==> src/rtl/uart_cmd_decoder.sv <==
// Frames a UART byte stream (header, opcode, A, B, XOR checksum) into ALU commands.
// Outputs update only on a complete valid frame; bad or stalled frames raise an error pulse.
module uart_cmd_decoder #(
  parameter logic [7:0]  HEADER         = 8'hA5,
  parameter int unsigned TIMEOUT_CYCLES = 21700
) (
  input  logic       clk,
  input  logic       rst,
  input  logic [7:0] rx_data,
  input  logic       rx_valid,
  output logic [3:0] alu_op,
  output logic [7:0] alu_a,
  output logic [7:0] alu_b,
  output logic       cmd_valid,
  output logic       err_frame,
  output logic       err_timeout,
  output logic       busy
);

  localparam int unsigned    CntW   = $clog2(TIMEOUT_CYCLES) + 1;
  localparam logic [CntW-1:0] CntMax = CntW'(TIMEOUT_CYCLES);

  typedef enum logic [2:0] {StIdle, StGetOp, StGetA, StGetB, StGetChk} state_e;

  state_e          state_q;
  logic [CntW-1:0] cnt_q;
  logic [7:0]      op_tmp_q, a_tmp_q, b_tmp_q;
  logic [7:0]      chk_exp;

  assign chk_exp = op_tmp_q ^ a_tmp_q ^ b_tmp_q;

  always_ff @(posedge clk) begin
    if (rst) begin
      state_q     <= StIdle;
      cnt_q       <= '0;
      op_tmp_q    <= '0;
      a_tmp_q     <= '0;
      b_tmp_q     <= '0;
      alu_op      <= '0;
      alu_a       <= '0;
      alu_b       <= '0;
      cmd_valid   <= 1'b0;
      err_frame   <= 1'b0;
      err_timeout <= 1'b0;
      busy        <= 1'b0;
    end else begin
      cmd_valid   <= 1'b0;
      err_frame   <= 1'b0;
      err_timeout <= 1'b0;
      if (state_q == StIdle) begin
        cnt_q <= '0;
        if (rx_valid && rx_data == HEADER) begin
          state_q <= StGetOp;
          busy    <= 1'b1;
        end
      end else if (rx_valid) begin
        // An arriving byte always beats a timeout expiring in the same cycle.
        cnt_q <= '0;
        case (state_q)
          StGetOp: begin
            op_tmp_q <= rx_data;
            state_q  <= StGetA;
          end
          StGetA: begin
            a_tmp_q <= rx_data;
            state_q <= StGetB;
          end
          StGetB: begin
            b_tmp_q <= rx_data;
            state_q <= StGetChk;
          end
          StGetChk: begin
            if (rx_data == chk_exp && op_tmp_q[7:4] == 4'h0) begin
              alu_op    <= op_tmp_q[3:0];
              alu_a     <= a_tmp_q;
              alu_b     <= b_tmp_q;
              cmd_valid <= 1'b1;
            end else begin
              err_frame <= 1'b1;
            end
            state_q <= StIdle;
            busy    <= 1'b0;
          end
          default: begin
            state_q <= StIdle;
            busy    <= 1'b0;
          end
        endcase
      end else if (cnt_q == CntMax) begin
        err_timeout <= 1'b1;
        state_q     <= StIdle;
        busy        <= 1'b0;
        cnt_q       <= '0;
        op_tmp_q    <= '0;
        a_tmp_q     <= '0;
        b_tmp_q     <= '0;
      end else begin
        cnt_q <= cnt_q + CntW'(1);
      end
    end
  end

endmodule

==> config.mk <==
export PLATFORM = asap7
export DESIGN_NAME = uart_cmd_decoder
export DESIGN_NICKNAME = d
export VERILOG_FILES = /design/src/rtl/uart_cmd_decoder.sv
export SDC_FILE = /design/constraint.sdc
export NUM_CORES = 1
export LEC_CHECK = 0
export ABC_AREA = 1
export BUFFER_PORTS_ARGS = -buffer_cell BUFx2_ASAP7_75t_R
export CAP_MARGIN = 15
export CORE_AREA = 1 1 16.2 16.4
export CORNER = TC
export CTS_CLUSTER_DIAMETER = 15
export DETAILED_ROUTE_END_ITERATION = 16
export DIE_AREA = 0 0 17.2 17.4
export PLACE_DENSITY_LB_ADDON = 0.3
export SLEW_MARGIN = 40
export SYNTH_ARGS = -nofsm -noshare
export SYNTH_HDL_FRONTEND = slang
export SYNTH_SLANG_ARGS = --single-unit
==> constraint.sdc <==
# times in ps, capacitances in fF
create_clock -name clk -period 260 [get_ports clk]
set_clock_uncertainty 5 [all_clocks]
set_input_delay 26 -clock clk [delete_from_list [all_inputs] [get_ports clk]]
set_output_delay 26 -clock clk [all_outputs]
set_load 5 [all_outputs]
==> asap7_excerpts/config.mk <==
# Excerpt of asap7/config.mk
# The design's config.mk overrides what is set with ?=.
export DONT_USE_CELLS          = *x1p*_ASAP7* *xp*_ASAP7*
export DONT_USE_CELLS          += SDF* ICG*
export PLACE_DENSITY ?= 0.60
export MIN_ROUTING_LAYER       ?= M2
export MIN_CLK_ROUTING_LAYER   ?= M4
export MAX_ROUTING_LAYER       ?= M7
==> asap7_excerpts/tech.lef <==
# Excerpt of asap7/lef/asap7_tech_1x_201209.lef
LAYER M1
  TYPE ROUTING ;
  DIRECTION VERTICAL ;
  PITCH 0.036 ;
  WIDTH 0.018 ;
END M1
LAYER M2
  TYPE ROUTING ;
  DIRECTION HORIZONTAL ;
  WIDTH 0.018 ;
  PITCH 0.045 0.036 ;
END M2
LAYER M3
  TYPE ROUTING ;
  DIRECTION VERTICAL ;
  PITCH 0.036 ;
  WIDTH 0.018 ;
END M3
LAYER M4
  TYPE ROUTING ;
  DIRECTION HORIZONTAL ;
  PITCH 0.048 ;
  WIDTH 0.024 ;
END M4
LAYER M5
  TYPE ROUTING ;
  DIRECTION VERTICAL ;
  PITCH 0.048 ;
  WIDTH 0.024 ;
END M5
LAYER M6
  TYPE ROUTING ;
  DIRECTION HORIZONTAL ;
  PITCH 0.064 ;
  WIDTH 0.032 ;
END M6
LAYER M7
  TYPE ROUTING ;
  DIRECTION VERTICAL ;
  PITCH 0.064 ;
  WIDTH 0.032 ;
  TYPE ROUTING ;
  DIRECTION VERTICAL ;
END M7
# Excerpt of asap7/lef/asap7sc7p5t_28_R_1x_220121a.lef
SITE asap7sc7p5t
  CLASS CORE ;
  SIZE 0.054 BY 0.270 ;
END asap7sc7p5t
==> asap7_excerpts/setRC.tcl <==
# Excerpt of asap7/setRC.tcl
# kohm/um and fF/um, for estimates until the routed wires are extracted.
set_layer_rc -layer M2 -resistance 4.62311E-02 -capacitance 1.84542E-01
set_layer_rc -layer M3 -resistance 3.63251E-02 -capacitance 1.53955E-01
set_layer_rc -layer M4 -resistance 2.03083E-02 -capacitance 1.89434E-01
set_layer_rc -layer M5 -resistance 1.93005E-02 -capacitance 1.71593E-01
set_layer_rc -layer M6 -resistance 1.18619E-02 -capacitance 1.76146E-01
set_layer_rc -layer M7 -resistance 1.25311E-02 -capacitance 1.47030E-01
set_wire_rc -signal -resistance 3.23151E-02 -capacitance 1.73323E-01
set_wire_rc -clock -resistance 5.13971E-02 -capacitance 1.44549E-01
==> asap7_excerpts/cells.lib <==
/* An excerpt, not the whole library; the values are those that the flow read. It holds, for a
   selection of cell families, the type with the most instances after synthesis of the first run.
   Some cells of the worst setup path after layout of the first run are included. Some of that
   path's arcs have their delay table, in full. Where several tables fit an arc's edges, the slowest
   sets its delay; tables that set no delay on this path are left out. Further tables are examples,
   with their first few index points only. All files have the units and conditions of the first.
   Other cells, attributes and tables are omitted. */
/* asap7/lib/NLDM/asap7sc7p5t_INVBUF_RVT_TT_nldm_220122.lib.gz */
library (asap7sc7p5t_INVBUF_RVT_TT_nldm_211120) {
  delay_model : table_lookup;
  capacitive_load_unit (1,ff);
  leakage_power_unit : "1pW";
  time_unit : "1ps";
  voltage_unit : "1V";
  input_threshold_pct_fall : 50;
  input_threshold_pct_rise : 50;
  nom_temperature : 25;
  nom_voltage : 0.7;
  output_threshold_pct_fall : 50;
  output_threshold_pct_rise : 50;
  slew_lower_threshold_pct_fall : 10;
  slew_lower_threshold_pct_rise : 10;
  slew_upper_threshold_pct_fall : 90;
  slew_upper_threshold_pct_rise : 90;
  operating_conditions (PVT_0P7V_25C) {
    process : 1;
    temperature : 25;
    voltage : 0.7;
  }
  cell (INVx1_ASAP7_75t_R) {
    area : 0.04374;
    leakage_power () {
      value : 51.1588;
    }
    pin (Y) {
      direction : output;
      function : "!A";
      max_capacitance : 46.08;
    }
    pin (A) {
      direction : input;
      capacitance : 0.619928;
    }
  }
}
/* asap7/lib/NLDM/asap7sc7p5t_OA_RVT_TT_nldm_211120.lib.gz */
library (asap7sc7p5t_OA_RVT_TT_nldm_211120) {
  lu_table_template (delay_template_7x7_x1) {
    variable_1 : input_net_transition;
    variable_2 : total_output_net_capacitance;
  }
  cell (OAI21x1_ASAP7_75t_R) {
    area : 0.11664;
    leakage_power () {
      value : 140.085;
    }
    pin (Y) {
      direction : output;
      function : "(!A1 * !A2) + (!B)";
      max_capacitance : 46.08;
      timing () {
        related_pin : "A2";
        timing_sense : negative_unate;
        timing_type : combinational;
        cell_fall (delay_template_7x7_x1) {
          index_1 ("5, 10, 20, 40, 80, 160, 320");
          index_2 ("0.72, 1.44, 2.88, 5.76, 11.52, 23.04, 46.08");
          values ( \
            "7.93771, 10.0274, 14.1564, 22.3488, 38.6922, 71.3622, 136.674", \
            "9.15038, 11.2579, 15.4091, 23.6117, 39.9646, 72.624, 137.934", \
            "11.1191, 13.4981, 17.8524, 26.0543, 42.4635, 75.1129, 140.378", \
            "14.0621, 16.9359, 21.9755, 30.9006, 47.2554, 79.7916, 145.194", \
            "17.9028, 21.7487, 28.0838, 38.6772, 56.7831, 89.4328, 155.082", \
            "22.6691, 27.8013, 36.4449, 50.1675, 72.1214, 108.749, 174.267", \
            "28.2211, 35.3071, 47.0391, 65.5644, 94.2023, 138.655, 212.516" \
          );
        }
      }
    }
    pin (A1) {
      direction : input;
      capacitance : 1.1124;
    }
    pin (A2) {
      direction : input;
      capacitance : 0.952497;
    }
    pin (B) {
      direction : input;
      capacitance : 1.25069;
    }
  }
}
/* asap7/lib/NLDM/asap7sc7p5t_SEQ_RVT_TT_nldm_220123.lib */
library (asap7sc7p5t_SEQ_RVT_TT_nldm_220123) {
  power_lut_template (passive_power_template_7x1) {
    variable_1 : input_transition_time;
  }
  cell (DFFHQNx1_ASAP7_75t_R) {
    area : 0.2916;
    leakage_power () {
      value : 229.737;
    }
    pin (QN) {
      direction : output;
      function : "IQN";
      max_capacitance : 46.08;
    }
    pin (CLK) {
      direction : input;
      capacitance : 0.474736;
      internal_power () {
        when : "(!D * !QN)";
        fall_power (passive_power_template_7x1) {
          index_1 ("5, 10, 20");
          values ( \
            "0.573837, 0.570405, 0.564506" \
          );
        }
      }
    }
    pin (D) {
      direction : input;
      capacitance : 0.558822;
    }
    ff (IQN,IQNN) {
      clocked_on : "CLK";
      next_state : "!D";
    }
  }
}
/* asap7/lib/NLDM/asap7sc7p5t_SIMPLE_RVT_TT_nldm_211120.lib.gz */
library (asap7sc7p5t_SIMPLE_RVT_TT_nldm_211120) {
  lu_table_template (delay_template_7x7_x1) {
    variable_1 : input_net_transition;
    variable_2 : total_output_net_capacitance;
  }
  cell (XNOR2x2_ASAP7_75t_R) {
    area : 0.16038;
    pin (Y) {
      direction : output;
      function : "(A * B) + (!A * !B)";
      max_capacitance : 92.16;
      timing () {
        related_pin : "B";
        timing_sense : negative_unate;
        timing_type : combinational;
        when : "!A";
        cell_fall (delay_template_7x7_x1) {
          index_1 ("5, 10, 20, 40, 80, 160, 320");
          index_2 ("1.44, 2.88, 5.76, 11.52, 23.04, 46.08, 92.16");
          values ( \
            "34.1295, 37.7838, 43.7251, 54.0229, 73.1925, 110.789, 185.707", \
            "35.6131, 39.2336, 45.1802, 55.4651, 74.6497, 112.252, 187.178", \
            "38.2382, 41.883, 47.8217, 58.1077, 77.2829, 114.908, 189.825", \
            "42.1618, 45.8018, 51.7357, 62.0223, 81.1895, 118.785, 193.701", \
            "47.7911, 51.4048, 57.3205, 67.564, 86.7248, 124.338, 199.27", \
            "55.7011, 59.3283, 65.2642, 75.5284, 94.6766, 132.29, 207.137", \
            "66.5066, 70.1011, 76.0546, 86.3914, 105.582, 143.169, 218.006" \
          );
        }
      }
    }
    pin (A) {
      direction : input;
      capacitance : 0.972655;
    }
    pin (B) {
      direction : input;
      capacitance : 0.940348;
    }
  }
}
Word-level counts from Yosys, hierarchy flattened
Index checks and enable logic that the tools add are counted.
- $add $sub $neg: 1
- $mul: 0
- div/mod/pow operators: 0
- magnitude comparators: 0
- equal/unequal tests: 12
- shifts and indexed selects: 0
- mux-type cells: 20
- bitwise gates (word level): 5
- reductions and logical operators: 16
- operators by type and width (cell ; count):
    $mux 8 ; 7
    $add 16x1->16 const B ; 1
    $eq 16x15->1 const B ; 1
    $xor 8x8->8 ; 2
    $mux 3 ; 4
    $reduce_and 3->1 ; 4
    $pmux 3 s3 ; 1
    $eq 8x8->1 ; 1
    $eq 8x8->1 const B ; 1
    $mux 1 ; 8
    $ne 2x1->1 const B ; 4
    $reduce_or 4->1 ; 2
    $eq 3x2->1 const B ; 2
    $reduce_or 3->1 ; 2
    $logic_not 4->1 ; 1
    $reduce_and 4->1 ; 1
    $eq 3x1->1 const B ; 1
    $eq 3x3->1 const B ; 1
    $logic_not 3->1 ; 1
    $ne 3x2->1 const B ; 1
    $not 1->1 ; 3
    $reduce_bool 3->1 ; 1
    $logic_and 1x1->1 ; 2
    $reduce_and 2->1 ; 1
    $reduce_bool 2->1 ; 1
- bits in registers: 67
- bits in latches: 0
- memory bits (writable): 0
- ROM bits: 0
- output and inout bits: 24
- word-level logic and storage cells: 66
- memories kept: 0

Depth between registers and ports, before layout
Gate-level depths: netlist of the first run.
- depth after elaboration: 5
- depth in mapped cells: 10
- gate-level depth less buffers: 9

Worst setup path before layout of the first run
OpenSTA, ideal clock, no wires.
- kind: register -> register
- start: reg cnt_q[0]
- end: reg cnt_q[10]
- setup time: 16.7 ps
- arrival time: 251.6 ps
- data required time: 238.3 ps
- setup slack: -13.3 ps
- cell stages (with the launch flop): 10
- buffers on the path: 0
- path through: DFFHQNx1 -> NOR2x2 -> AND3x1 -> NAND2x2 -> NOR2x2 -> NAND2x2 -> NOR2x2 -> NAND2x1 -> AND2x2 -> AND2x2
- longest elaborated chain between the ends: 2
- elaborated cells between the ends (all ways): 3
- RTL lines (item ; RTL line ; RTL):
    start, declared ; 26 ; logic [CntW-1:0] cnt_q;
    start signal, assigned ; 98 ; cnt_q <= cnt_q + CntW'(1);
    branches (longest 2 deep; another with $add 16x1->16) ; n/a ;
Parallel ways; which one is timed is not known.
A chain may end at the register's enable or synchronous reset.

Worst setup path in the final report of the first run
- start: reg op_tmp_q[6]
- end: reg alu_op[2]
- longest elaborated chain between the ends: 5
- elaborated cells between the ends (all ways): 6
- RTL lines (item ; RTL line ; RTL):
    start, declared ; 27 ; logic [7:0] op_tmp_q, a_tmp_q, b_tmp_q;
    start signal, assigned ; 61 ; op_tmp_q <= rx_data;
    $xor 8x8->8 (2 in a row) ; 30 ; assign chk_exp = op_tmp_q ^ a_tmp_q ^ b_tmp_q;
    $eq 8x8->1 ; 73 ; if (rx_data == chk_exp && op_tmp_q[7:4] == 4'h0) begin
    $logic_and 1x1->1 * ; 73 ;
    $reduce_and 4->1 (no line) * ; n/a ;
    end signal, assigned ; 74 ; alu_op <= op_tmp_q[3:0];
    end, declared ; 11 ; output logic [3:0] alu_op,
Mark *: on every way between the ends. The rest lies on a longest branch, timed or not.

The excerpt's cells in the synthesized netlist of the first run
- cells by type (library cell ; count ; area (sq um)):
    INVx1 ; 79 ; 3.455
    DFFHQNx1 ; 67 ; 19.537
    OAI21x1 ; 52 ; 6.065
    XNOR2x2 ; 4 ; 0.642
    other types (28) ; 226 ; 26.696
    total ; 428 ; 56.395

Slew, load and delay along the final worst setup path of the first run
With extracted wires. A load is pins plus wire; the timer also models wire resistance, so a delay can differ from the table's value at that load.
- kind: register -> register
- clock arrival at the launching flip-flop: 63.4 ps
- arcs (library cell ; pins ; edge in and out ; wire delay to the input (ps) ; input slew (ps) ; load capacitance (fF) ; cell delay (ps)):
    DFFHQNx1 ; CLK->QN ; rise->rise ; 0.0 ; 24.7 ; 3.40 ; 68.2
    XNOR2x2 ; B->Y ; rise->fall ; 0.3 ; 42.3 ; 1.17 ; 41.8
    NOR2x1 ; A->Y ; fall->rise ; 0.1 ; 11.2 ; 1.15 ; 13.0
    NOR2x1 ; B->Y ; rise->fall ; 0.1 ; 15.1 ; 1.90 ; 14.8
    NAND2x2 ; A->Y ; fall->rise ; 0.1 ; 19.4 ; 2.74 ; 18.1
    NOR3x2 ; A->Y ; rise->fall ; 0.2 ; 20.3 ; 3.76 ; 17.9
    NAND3x2 ; A->Y ; fall->rise ; 0.2 ; 27.6 ; 4.85 ; 25.0
    BUFx6f ; A->Y ; rise->rise ; 0.4 ; 34.4 ; 15.15 ; 31.0
    OAI21x1 ; A2->Y ; rise->fall ; 3.4 ; 30.7 ; 2.19 ; 17.7
    NOR2x2 ; B->Y ; fall->rise ; 0.2 ; 36.4 ; 0.83 ; 13.3
- arrival time: 329.5 ps
- data required time: 305.9 ps
- setup slack: -23.6 ps

==> results of run 1 <==
## routing by layer
layer / GRT usage / vias up / wire [µm]
M4: 0.0180 / 29 / 49
M5: 0.0102 / 0 / 20
M6: 0 / 0 / 0
M2: 0.0887 / 1856 / 398
M1: - / 1512 / -
M3: 0.0895 / 96 / 515
M7: 0 / - / 0
## power by group
group | switching (µW) | internal (µW) | leakage [µW] | total [µW]
clock network | 119 | 167 | 0.00323 | 286
logic | 64.6 | 51.9 | 0.0557 | 117
registers | 5.11 | 313 | 0.0147 | 318
total | 189 | 532 | 0.0736 | 721
## cell usage in the layout (no fill, tap or decap), types with 2 or more instances in the layout
cell type | Yosys | layout
AND2x4 | 20 | 21
NAND2x1 | 18 | 17
OAI21x1 | 52 | 52
AND2x2 | 23 | 22
INVx1 | 79 | 78
BUFx2 | 4 | 35
XOR2x2 | 17 | 17
OR4x1 | 2 | 2
AO21x1 | 5 | 5
BUFx3 | 5 | 52
NOR2x1 | 16 | 15
BUFx4 | 1 | 9
NAND2x2 | 5 | 6
DFFHQNx1 | 67 | 67
AND3x1 | 14 | 12
OR3x1 | 13 | 13
OA21x2 | 3 | 3
AOI21x1 | 33 | 33
NAND3x1 | 2 | 2
XNOR2x2 | 4 | 4
XNOR2x1 | 2 | 2
AND3x4 | 1 | 2
NOR2x2 | 25 | 26
AND4x1 | 3 | 3
BUFx24 | 0 | 2
INVx3 | 0 | 2
BUFx6f | 6 | 13
## flip-flops by register name, summed over array words and instances, names as in the netlist, 3 cells and up
name,count
a_tmp_q,8
alu_a,8
alu_b,8
alu_op,4
b_tmp_q,8
cnt_q,16
op_tmp_q,8
state_q,3
## logic make-up (layout without fill, tap and decap cells)
family	after synthesis	count (layout)
AOI/OAI and AO/OA	93	93
buffers and inverters	97	196
xor gates and xnor gates	24	24
DFF	67	67
and+or+nand+nor	147	147
## tightest hold or removal path, cell delays in order
cell    delay (ps)
BUFx2           13
BUFx2           21
INVx2           12
OA21x2          18
## per-stage QoR
stage	TNS (ps)	std cells	hold WS, ps	instance area [µm²]	utilization
after floorplan	-201	428	39.5	56.5	-
after global placement	-398	606	58.6	64.8	0.283
after detailed placement	-450	606	59.3	64.8	0.283
after CTS	-408	633	3.65	68.3	0.298
after global routing	-867	639	2.34	69.4	0.302
final	-396	639	6.66	69.4	0.302
## final cells by class
cell class | instances | area (µm²)
fill | 1070 | 160
multi-input combinational | 264 | 31.5
sequential | 67 | 19.5
timing repair buffer | 101 | 9.26
inverter | 79 | 3.47
tap | 112 | 3.27
clock buffer | 13 | 2.11
clock inverter | 3 | 0.248
## final timing paths
kind	startpoint	endpoint	slack, ps	cells after the start
worst min-delay path	rst	state_q[2]$_SDFFE_PP0P_	7	4
worst max-delay path	op_tmp_q[6]$_SDFFE_PP0P_	alu_op[2]$_SDFFE_PP0P_	-24	9
worst min register to register	busy$_SDFFE_PP0P_	busy$_SDFFE_PP0P_	59	3
worst max register to register	op_tmp_q[6]$_SDFFE_PP0P_	alu_op[2]$_SDFFE_PP0P_	-24	9
## timing repair
item	4_1_cts	5_1_grt
hold buffers	1	0
endpoints found under the setup margin	31	51
hold endpoints to repair	3	0
setup buffers	9	5
gates cloned	1	1
resized for setup	3	13
pin swaps	2	16
==> run_results.csv, run 1 <==
group,metric,value,unit
clock_network,ctsLongestPathBuffers,2,
critical_path,startpoint_type,"flop",
global_routing,grt_pass1_wl,1620,µm
placed_design,portBuffers,34,
clock_network,cts_tree,"done",
timing,hold_violations,0,
placed_design,place.gp.congestion,0.550,
global_routing,grt_pass1_vias,3515,
clock_network,cts_buffers,9,
detailed_routing,routed_wl,984,µm
logic_synthesis,synth.distinct_cells,32,
logic_synthesis,ys_seq_area_frac,0.346,
critical_path,critPathMaxFanout,14,
critical_path,crit_top_cell,"NOR2x1",
floorplanning,ioPinCount,35,
power_and_ir_drop,power_leakage,0.0736,µW
timing,slew_violations,0,
logic_synthesis,synth_comb_area_leader,"simple AND/OR/NAND/NOR gates",
logic_synthesis,avgSynthCellArea,0.132,µm²
detailed_routing,vias_per_cell,5.47,
final_layout,area_growth_syn_to_layout,23.0,%
timing,rsz0062_at_grt,"true",
floorplanning,die_y,17.4,µm
hold_path,hold_path.class,"in2reg",
logic_synthesis,ys_seq_elements,67,
outcome,status,"complete, but fails checks",
floorplanning,core_area,229,µm²
detailed_routing,dr.pass1.iters,4,
critical_path,path_cells,"XNOR2x2, NOR2x1, NOR2x1, NAND2x2, NOR3x2, NAND3x2, BUFx6f, OAI21x1, NOR2x2",
logic_synthesis,syn_area,56.4,µm²
placed_design,dp_slack,-24.1,ps
power_and_ir_drop,p_per_area,10400,mW/mm²
clock_network,root_buffer,"BUFx4",
clock_network,clk_pin_slew,25,ps
floorplanning,fp.dieW,17.2,µm
timing,slew_headroom,0.683,
logic_synthesis,synth_compound_gate_area_share,0.189,
critical_path,required,306,ps
global_routing,grt_util_all_layers,0.0425,
outcome,violations,"setup timing",
timing,setup_slack,-23.6,ps
logic_synthesis,synth_top_area_share,0.346,
critical_path,max_stage_delay,68,ps
logic_synthesis,synth_xor_area_frac,0.0690,
flow_run,max-cap-violations,0,
global_routing,grt_max_degree,38,
power_and_ir_drop,peakVddDrop,3650,µV
final_layout,fin_nets,533,
logic_synthesis,synthArstFlopShare,0,
timing,worst_slew_pin_slew,102,ps
logic_synthesis,ys.flop_type,"DFFHQNx1",
timing,setup_viol_count_final,21,
logic_synthesis,synthTopCellsByArea,"DFFHQNx1 (35%), OAI21x1 (11%), AOI21x1 (6.8%)",
final_layout,drive_gt1_frac,0.423,
clock_network,clk_latency,65,ps
floorplanning,start_util,0.246,
detailed_routing,dr.first_iter.drc_count,19,
critical_path,worst-setup-path-type,"reg2reg",
floorplanning,die_area,299,µm²
logic_synthesis,synthSimpleGateAreaFrac,0.295,
clock_network,h-tree-depth,3,
timing,final.period_utilization,1.09,
global_routing,gr-total-overflow,0,
clock_network,clock-sinks,67,
logic_synthesis,yosys-top-cells-count,"INVx1 (79), DFFHQNx1 (67), OAI21x1 (52)",
logic_synthesis,synth_most_common_cell,"INVx1",
detailed_routing,drc,0,
logic_synthesis,ys_warn_count,1,
logic_synthesis,yosysTopAreaCell,"DFFHQNx1",
timing,fmax,3530,MHz
critical_path,worstPathArrival,329,ps
critical_path,slowest_stage,"DFFHQNx1",
logic_synthesis,synthAdderAreaFrac,0,
floorplanning,rows,56,
timing,final.min_clock_period,284,ps
logic_synthesis,synthCells,428,
detailed_routing,num_vias,3493,
detailed_routing,wl_per_cell,1.54,µm
detailed_routing,drt.antenna.violating_nets,0,
placed_design,dpl.hpwl,754,µm
power_and_ir_drop,fin_total_pwr,721,µW
logic_synthesis,syn_nets,439,
critical_path,critPathCaptureType,"flop",
final_layout,diodes,0,
critical_path,cp.buffers_inverters,1,
critical_path,cp_top_family,"simple AND/OR/NAND/NOR gates",
No activity file was read; power rests on OpenSTA's default activity.
==> run 2, diff against run 1 <==
Clock period 260 ps to 230 ps, I/O delays scaled along.
==> run_results.csv, run 2 (synthesis results as in run 1) <==
group,metric,value,unit
outcome,status,"complete, but fails checks",
outcome,violations,"setup timing",
critical_path,crit_top_cell,"NOR2x1",
final_layout,final_cell_mix,"INVx1 (77), DFFHQNx1 (67), BUFx3 (63)",
final_layout,area_growth_syn_to_layout,27.0,%
clock_network,ctsLongestPathBuffers,2,
critical_path,r2r-end,"alu_a[5]$_SDFFE_PP0P_",
hold_path,min_to,"err_timeout$_SDFF_PP0_",
critical_path,required,276,ps
floorplanning,start_util,0.246,
timing,setup_viol_count_final,66,
detailed_routing,wl_per_cell,1.57,µm
detailed_routing,drc,0,
floorplanning,rows,56,
floorplanning,fp.dieW,17.2,µm
timing,hold_ws,3.91,ps
power_and_ir_drop,power_leakage,0.0784,µW
clock_network,clk_latency,63,ps
global_routing,grt_max_degree,20,
timing,final.min_clock_period,279,ps
final_layout,final_area,71.6,µm²
clock_network,clock-sinks,67,
critical_path,reg2reg_depth,9,
timing,fmax,3580,MHz
clock_network,h-tree-depth,3,
timing,worst_slew_pin_slew,54.9,ps
power_and_ir_drop,p_per_area,11800,mW/mm²
power_and_ir_drop,clockPowerShare,0.411,
final_layout,top_register,"cnt_q",
global_routing,grt_pass1_wl,1710,µm
power_and_ir_drop,power_switching_share,0.246,
detailed_routing,drt.antenna.violating_nets,0,
placed_design,dpl.hpwl,784,µm
critical_path,cp.buffers_inverters,1,
power_and_ir_drop,fin_total_pwr,843,µW
timing,setup_slack,-49.3,ps
detailed_routing,dr.first_iter.drc_count,36,
hold_path,hold_path.class,"in2reg",
timing,slew_violations,0,
placed_design,placed_area,66.4,µm²
final_layout,fin_cells,655,
floorplanning,die_y,17.4,µm
hold_path,min_path_cells,3,
critical_path,slowest_stage,"DFFHQNx1",
power_and_ir_drop,switchingPower,208,µW
detailed_routing,vias_per_cell,5.44,
placed_design,place.gp.congestion,0.534,
power_and_ir_drop,cell_internal_pwr,636,µW
critical_path,max_stage_delay,67,ps
critical_path,worstPathArrival,325,ps
critical_path,reg2reg_from,"op_tmp_q[6]$_SDFFE_PP0P_",
final_layout,largest_reg_flops,16,
placed_design,portBuffers,34,
timing,hold_violations,0,
global_routing,gr-total-overflow,0,
timing,rsz0062_at_grt,"true",
power_and_ir_drop,seq_power_share,0.427,
critical_path,cp_top_family,"simple AND/OR/NAND/NOR gates",
global_routing,grt_pass1_vias,3533,
critical_path,startpoint_type,"flop",
clock_network,cts_buffers,9,
critical_path,worst-setup-path-type,"reg2reg",
detailed_routing,dr.pass1.iters,2,
final_layout,drive_gt1_frac,0.444,
final_layout,fin_nets,549,
floorplanning,ioPinCount,35,
floorplanning,die_area,299,µm²
power_and_ir_drop,p_comb_frac,0.162,
critical_path,critPathCaptureType,"flop",
final_layout,diodes,0,
clock_network,clk_pin_slew,24,ps
critical_path,critPathMaxFanout,17,
floorplanning,core_area,229,µm²
critical_path,r2r_slack,-49,ps
placed_design,dp.cells,620,
detailed_routing,num_vias,3564,
clock_network,cts_tree,"done",
final_layout,final_common_cell,"INVx1",
clock_network,root_buffer,"BUFx4",
timing,slew_headroom,0.828,
timing,final.period_utilization,1.21,
flow_run,max-cap-violations,0,
detailed_routing,routed_wl,1030,µm
hold_path,hold_start,"rx_valid",
critical_path,path_cells,"XNOR2x2, NOR2x1, NOR2x1, NAND2x2, NOR3x2, NAND3x2, BUFx6f, OAI21x1, NOR2x2",
global_routing,grt_util_all_layers,0.0450,
power_and_ir_drop,peakVddDrop,3390,µV
run 2: power groups by stage:
stage | Combinational, µW | Sequential [µW] | Clock (µW)
2_1_floorplan | 103 | 375 | 0
3_3_place_gp | 128 | 375 | 0
3_5_place_dp | 128 | 375 | 0
4_1_cts | 137 | 360 | 351
5_1_grt | 144 | 360 | 363
6_report | 137 | 360 | 347
run 2: area by class of cell:
cell class	count	area (µm²)
sequential	67	19.5
tap	112	3.27
clock buffer	16	2.55
multi-input combinational	264	31.7
inverter	79	3.48
timing repair buffer	117	11.1
fill	1055	158
run 2: metrics by stage:
| step | utilization | TNS, ps | setup slack, ps |
|---|---|---|---|
| 6_report | 0.312 | -1964 | -49.3 |
| 5_1_grt | 0.312 | -2535 | -59.6 |
| 4_1_cts | 0.310 | -1993 | -47.7 |
| 3_5_place_dp | 0.289 | -1994 | -48.4 |
| 3_3_place_gp | 0.289 | -1950 | -46.4 |
| 2_1_floorplan | - | -1704 | -38.2 |
run 2: per-layer routing:
| metal | global-route usage | wire length, µm |
|---|---|---|
| M2 | 0.100 | 430 |
| M3 | 0.0881 | 509 |
| M4 | 0.0184 | 61 |
| M5 | 0.0132 | 27 |
| M6 | 0 | 0 |
| M7 | 0 | 0 |
run 2: timing repair:
action / CTS / global route
hold buffers: 1 / 0
cloned: 3 / 0
setup buffers: 10 / 5
gates resized for setup: 16 / 2
endpoints found under the hold margin: 10 / 0
pin swaps: 11 / 17
endpoints found under the setup margin: 66 / 66
run 2: worst max path at each step:
stage	endpoint	depth (start not counted)	startpoint	slack (ps)
2_1_floorplan	a_tmp_q[6]$_SDFFE_PP0P_	8	cnt_q[0]$_SDFF_PP0_	-38
3_3_place_gp	alu_b[7]$_SDFFE_PP0P_	9	op_tmp_q[6]$_SDFFE_PP0P_	-46
3_5_place_dp	alu_b[7]$_SDFFE_PP0P_	9	op_tmp_q[6]$_SDFFE_PP0P_	-48
4_1_cts	alu_a[6]$_SDFFE_PP0P_	9	op_tmp_q[6]$_SDFFE_PP0P_	-48
5_1_grt	alu_a[6]$_SDFFE_PP0P_	9	op_tmp_q[6]$_SDFFE_PP0P_	-60
6_report	alu_a[5]$_SDFFE_PP0P_	9	op_tmp_q[6]$_SDFFE_PP0P_	-49
run 2: worst register-to-register path: cells and delay by family, from the launching register on:
family	cells	stage delay, ps
AND/OR/NAND/NOR	6	97
buffers and inverters	1	32
AO/OA/AOI/OAI	1	25
XOR/XNOR	1	41
flip-flops	1	67
==> run 3, diff against run 2 <==
Settings changed: CORE_AREA 1 1 16.2 16.4 to 1 1 14.9 15.1, DIE_AREA 0 0 17.2 17.4 to 0 0 15.9 16.1, GPL_ROUTABILITY_DRIVEN set to 0.
Clock period 230 ps to 250 ps, I/O delays scaled along.
==> run_results.csv, run 3 (synthesis results as in run 1) <==
group,metric,value,unit
critical_path,path_cells,"XNOR2x2, NOR2x1, NOR2x1, NAND2x2, NOR3x2, NAND3x2, BUFx6f, OAI21x1, NOR2x2",
timing,worst_slew_pin_slew,88.8,ps
detailed_routing,drc,0,
critical_path,worst-setup-path-type,"reg2reg",
critical_path,crit_top_cell,"NOR2x1",
hold_path,hold_start,"rx_valid",
clock_network,h-tree-depth,3,
critical_path,cp_top_family,"simple AND/OR/NAND/NOR gates",
clock_network,ctsLongestPathBuffers,2,
detailed_routing,drt.antenna.violating_nets,0,
placed_design,portBuffers,34,
placed_design,dp_slack,-32.1,ps
timing,setup_viol_count_final,44,
clock_network,cts_tree,"done",
final_layout,largest_reg_flops,16,
power_and_ir_drop,peakVddDrop,3140,µV
timing,final.period_utilization,1.12,
global_routing,gr-total-overflow,0,
detailed_routing,dr.first_iter.drc_count,37,
clock_network,clock-sinks,67,
hold_path,hold_path.class,"in2reg",
clock_network,clk_pin_slew,23,ps
power_and_ir_drop,power_leakage,0.0737,µW
detailed_routing,routed_wl,990,µm
placed_design,dpl.hpwl,738,µm
critical_path,reg2reg_from,"op_tmp_q[6]$_SDFFE_PP0P_",
timing,hold_violations,0,
final_layout,fin_nets,537,
flow_run,max-cap-violations,0,
critical_path,startpoint,"op_tmp_q[6]$_SDFFE_PP0P_",
critical_path,max_stage_delay,67,ps
placed_design,dp.cells,600,
clock_network,clk_latency,63,ps
final_layout,final_common_cell,"INVx1",
critical_path,startpoint_type,"flop",
floorplanning,start_util,0.296,
timing,slew_headroom,0.722,
final_layout,final_cell_mix,"INVx1 (76), DFFHQNx1 (67), BUFx3 (54)",
final_layout,post-route-util,0.364,
floorplanning,rows,51,
timing,slew_violations,0,
floorplanning,die_y,16.1,µm
detailed_routing,dr.pass1.iters,3,
timing,setup_slack,-30.7,ps
timing,rsz0062_at_grt,"true",
floorplanning,ioPinCount,35,
floorplanning,core_area,190,µm²
global_routing,grt_util_all_layers,0.0505,
detailed_routing,vias_per_cell,5.57,
final_layout,top_register,"cnt_q",
floorplanning,die_area,256,µm²
critical_path,critPathMaxFanout,11,
final_layout,drive_gt1_frac,0.431,
critical_path,critPathCaptureType,"flop",
final_layout,fin_cells,633,
clock_network,root_buffer,"BUFx4",
critical_path,cp.buffers_inverters,1,
global_routing,grt_pass1_vias,3480,
final_layout,area_growth_syn_to_layout,22.8,%
global_routing,grt_pass1_wl,1640,µm
critical_path,worstPathArrival,326,ps
timing,hold_ws,6.15,ps
outcome,violations,"setup timing",
clock_network,cts_buffers,9,
outcome,status,"complete, but fails checks",
timing,final.min_clock_period,281,ps
floorplanning,fp.dieW,15.9,µm
timing,fmax,3560,MHz
final_layout,diodes,0,
detailed_routing,wl_per_cell,1.56,µm
global_routing,grt_max_degree,31,
critical_path,slowest_stage,"DFFHQNx1",
power_and_ir_drop,p_per_area,10300,mW/mm²
detailed_routing,num_vias,3526,
critical_path,required,295,ps
## run 3: layer usage
layer	wire length (µm)	track usage	share of wire	vias to the layer above
M1	-	-	-	1518
M2	430	0.118	0.43	1881
M3	477	0.0954	0.48	105
M4	63	0.0207	0.064	22
M5	19	0.0133	0.019	0
M6	0	0	0	0
M7	0	0	0	-
## run 3: area by class of cell
cell class | instances | area [µm²]
clock buffer | 14 | 1.91
clock inverter | 2 | 0.146
fill | 911 | 121
inverter | 79 | 3.50
multi-input combinational | 264 | 31.6
sequential | 67 | 19.5
tap | 102 | 2.97
timing repair buffer | 105 | 9.61
## run 3: worst reg2reg max path, stage delays in order (launching register included)
cell and delay, ps:
DFFHQNx1 67, XNOR2x2 42, NOR2x1 13, NOR2x1 14, NAND2x2 18, NOR3x2 18
NAND3x2 28, BUFx6f 32, OAI21x1 18, NOR2x2 13
## run 3: worst paths after layout
check             cells after the start  slack, ps                      to
setup reg to reg                      9        -31  alu_op[0]$_SDFFE_PP0P_
hold reg to reg                       3         60       busy$_SDFFE_PP0P_
setup / recovery                      9        -31  alu_op[0]$_SDFFE_PP0P_
hold / removal                        3          6  err_timeout$_SDFF_PP0_
## run 3: what timing repair did
action / in CTS / in global routing
pin swaps: 13 / 24
endpoints found under the setup margin: 54 / 64
cloned: 3 / 0
hold endpoints to repair: 11 / 0
gates resized for setup: 11 / 4
hold buffers: 1 / 0
setup buffers: 8 / 5
## run 3: where the power goes
part           leakage [µW]  switching [µW]  total, µW  internal [µW]
Clock               0.00269             117        266            148
Combinational        0.0563            67.1        120           52.6
Sequential           0.0147            5.09        331            326
Total                0.0737             190        717            527
## run 3: stage by stage
step           instance area (µm²)  power (µW)  setup TNS [ps]
4_1_cts                       68.6         722            -715
3_3_place_gp                  65.1         459            -807
5_1_grt                       69.3         739           -1215
2_1_floorplan                 56.6         440            -597
3_5_place_dp                  65.1         460            -918
6_report                      69.3         717            -689
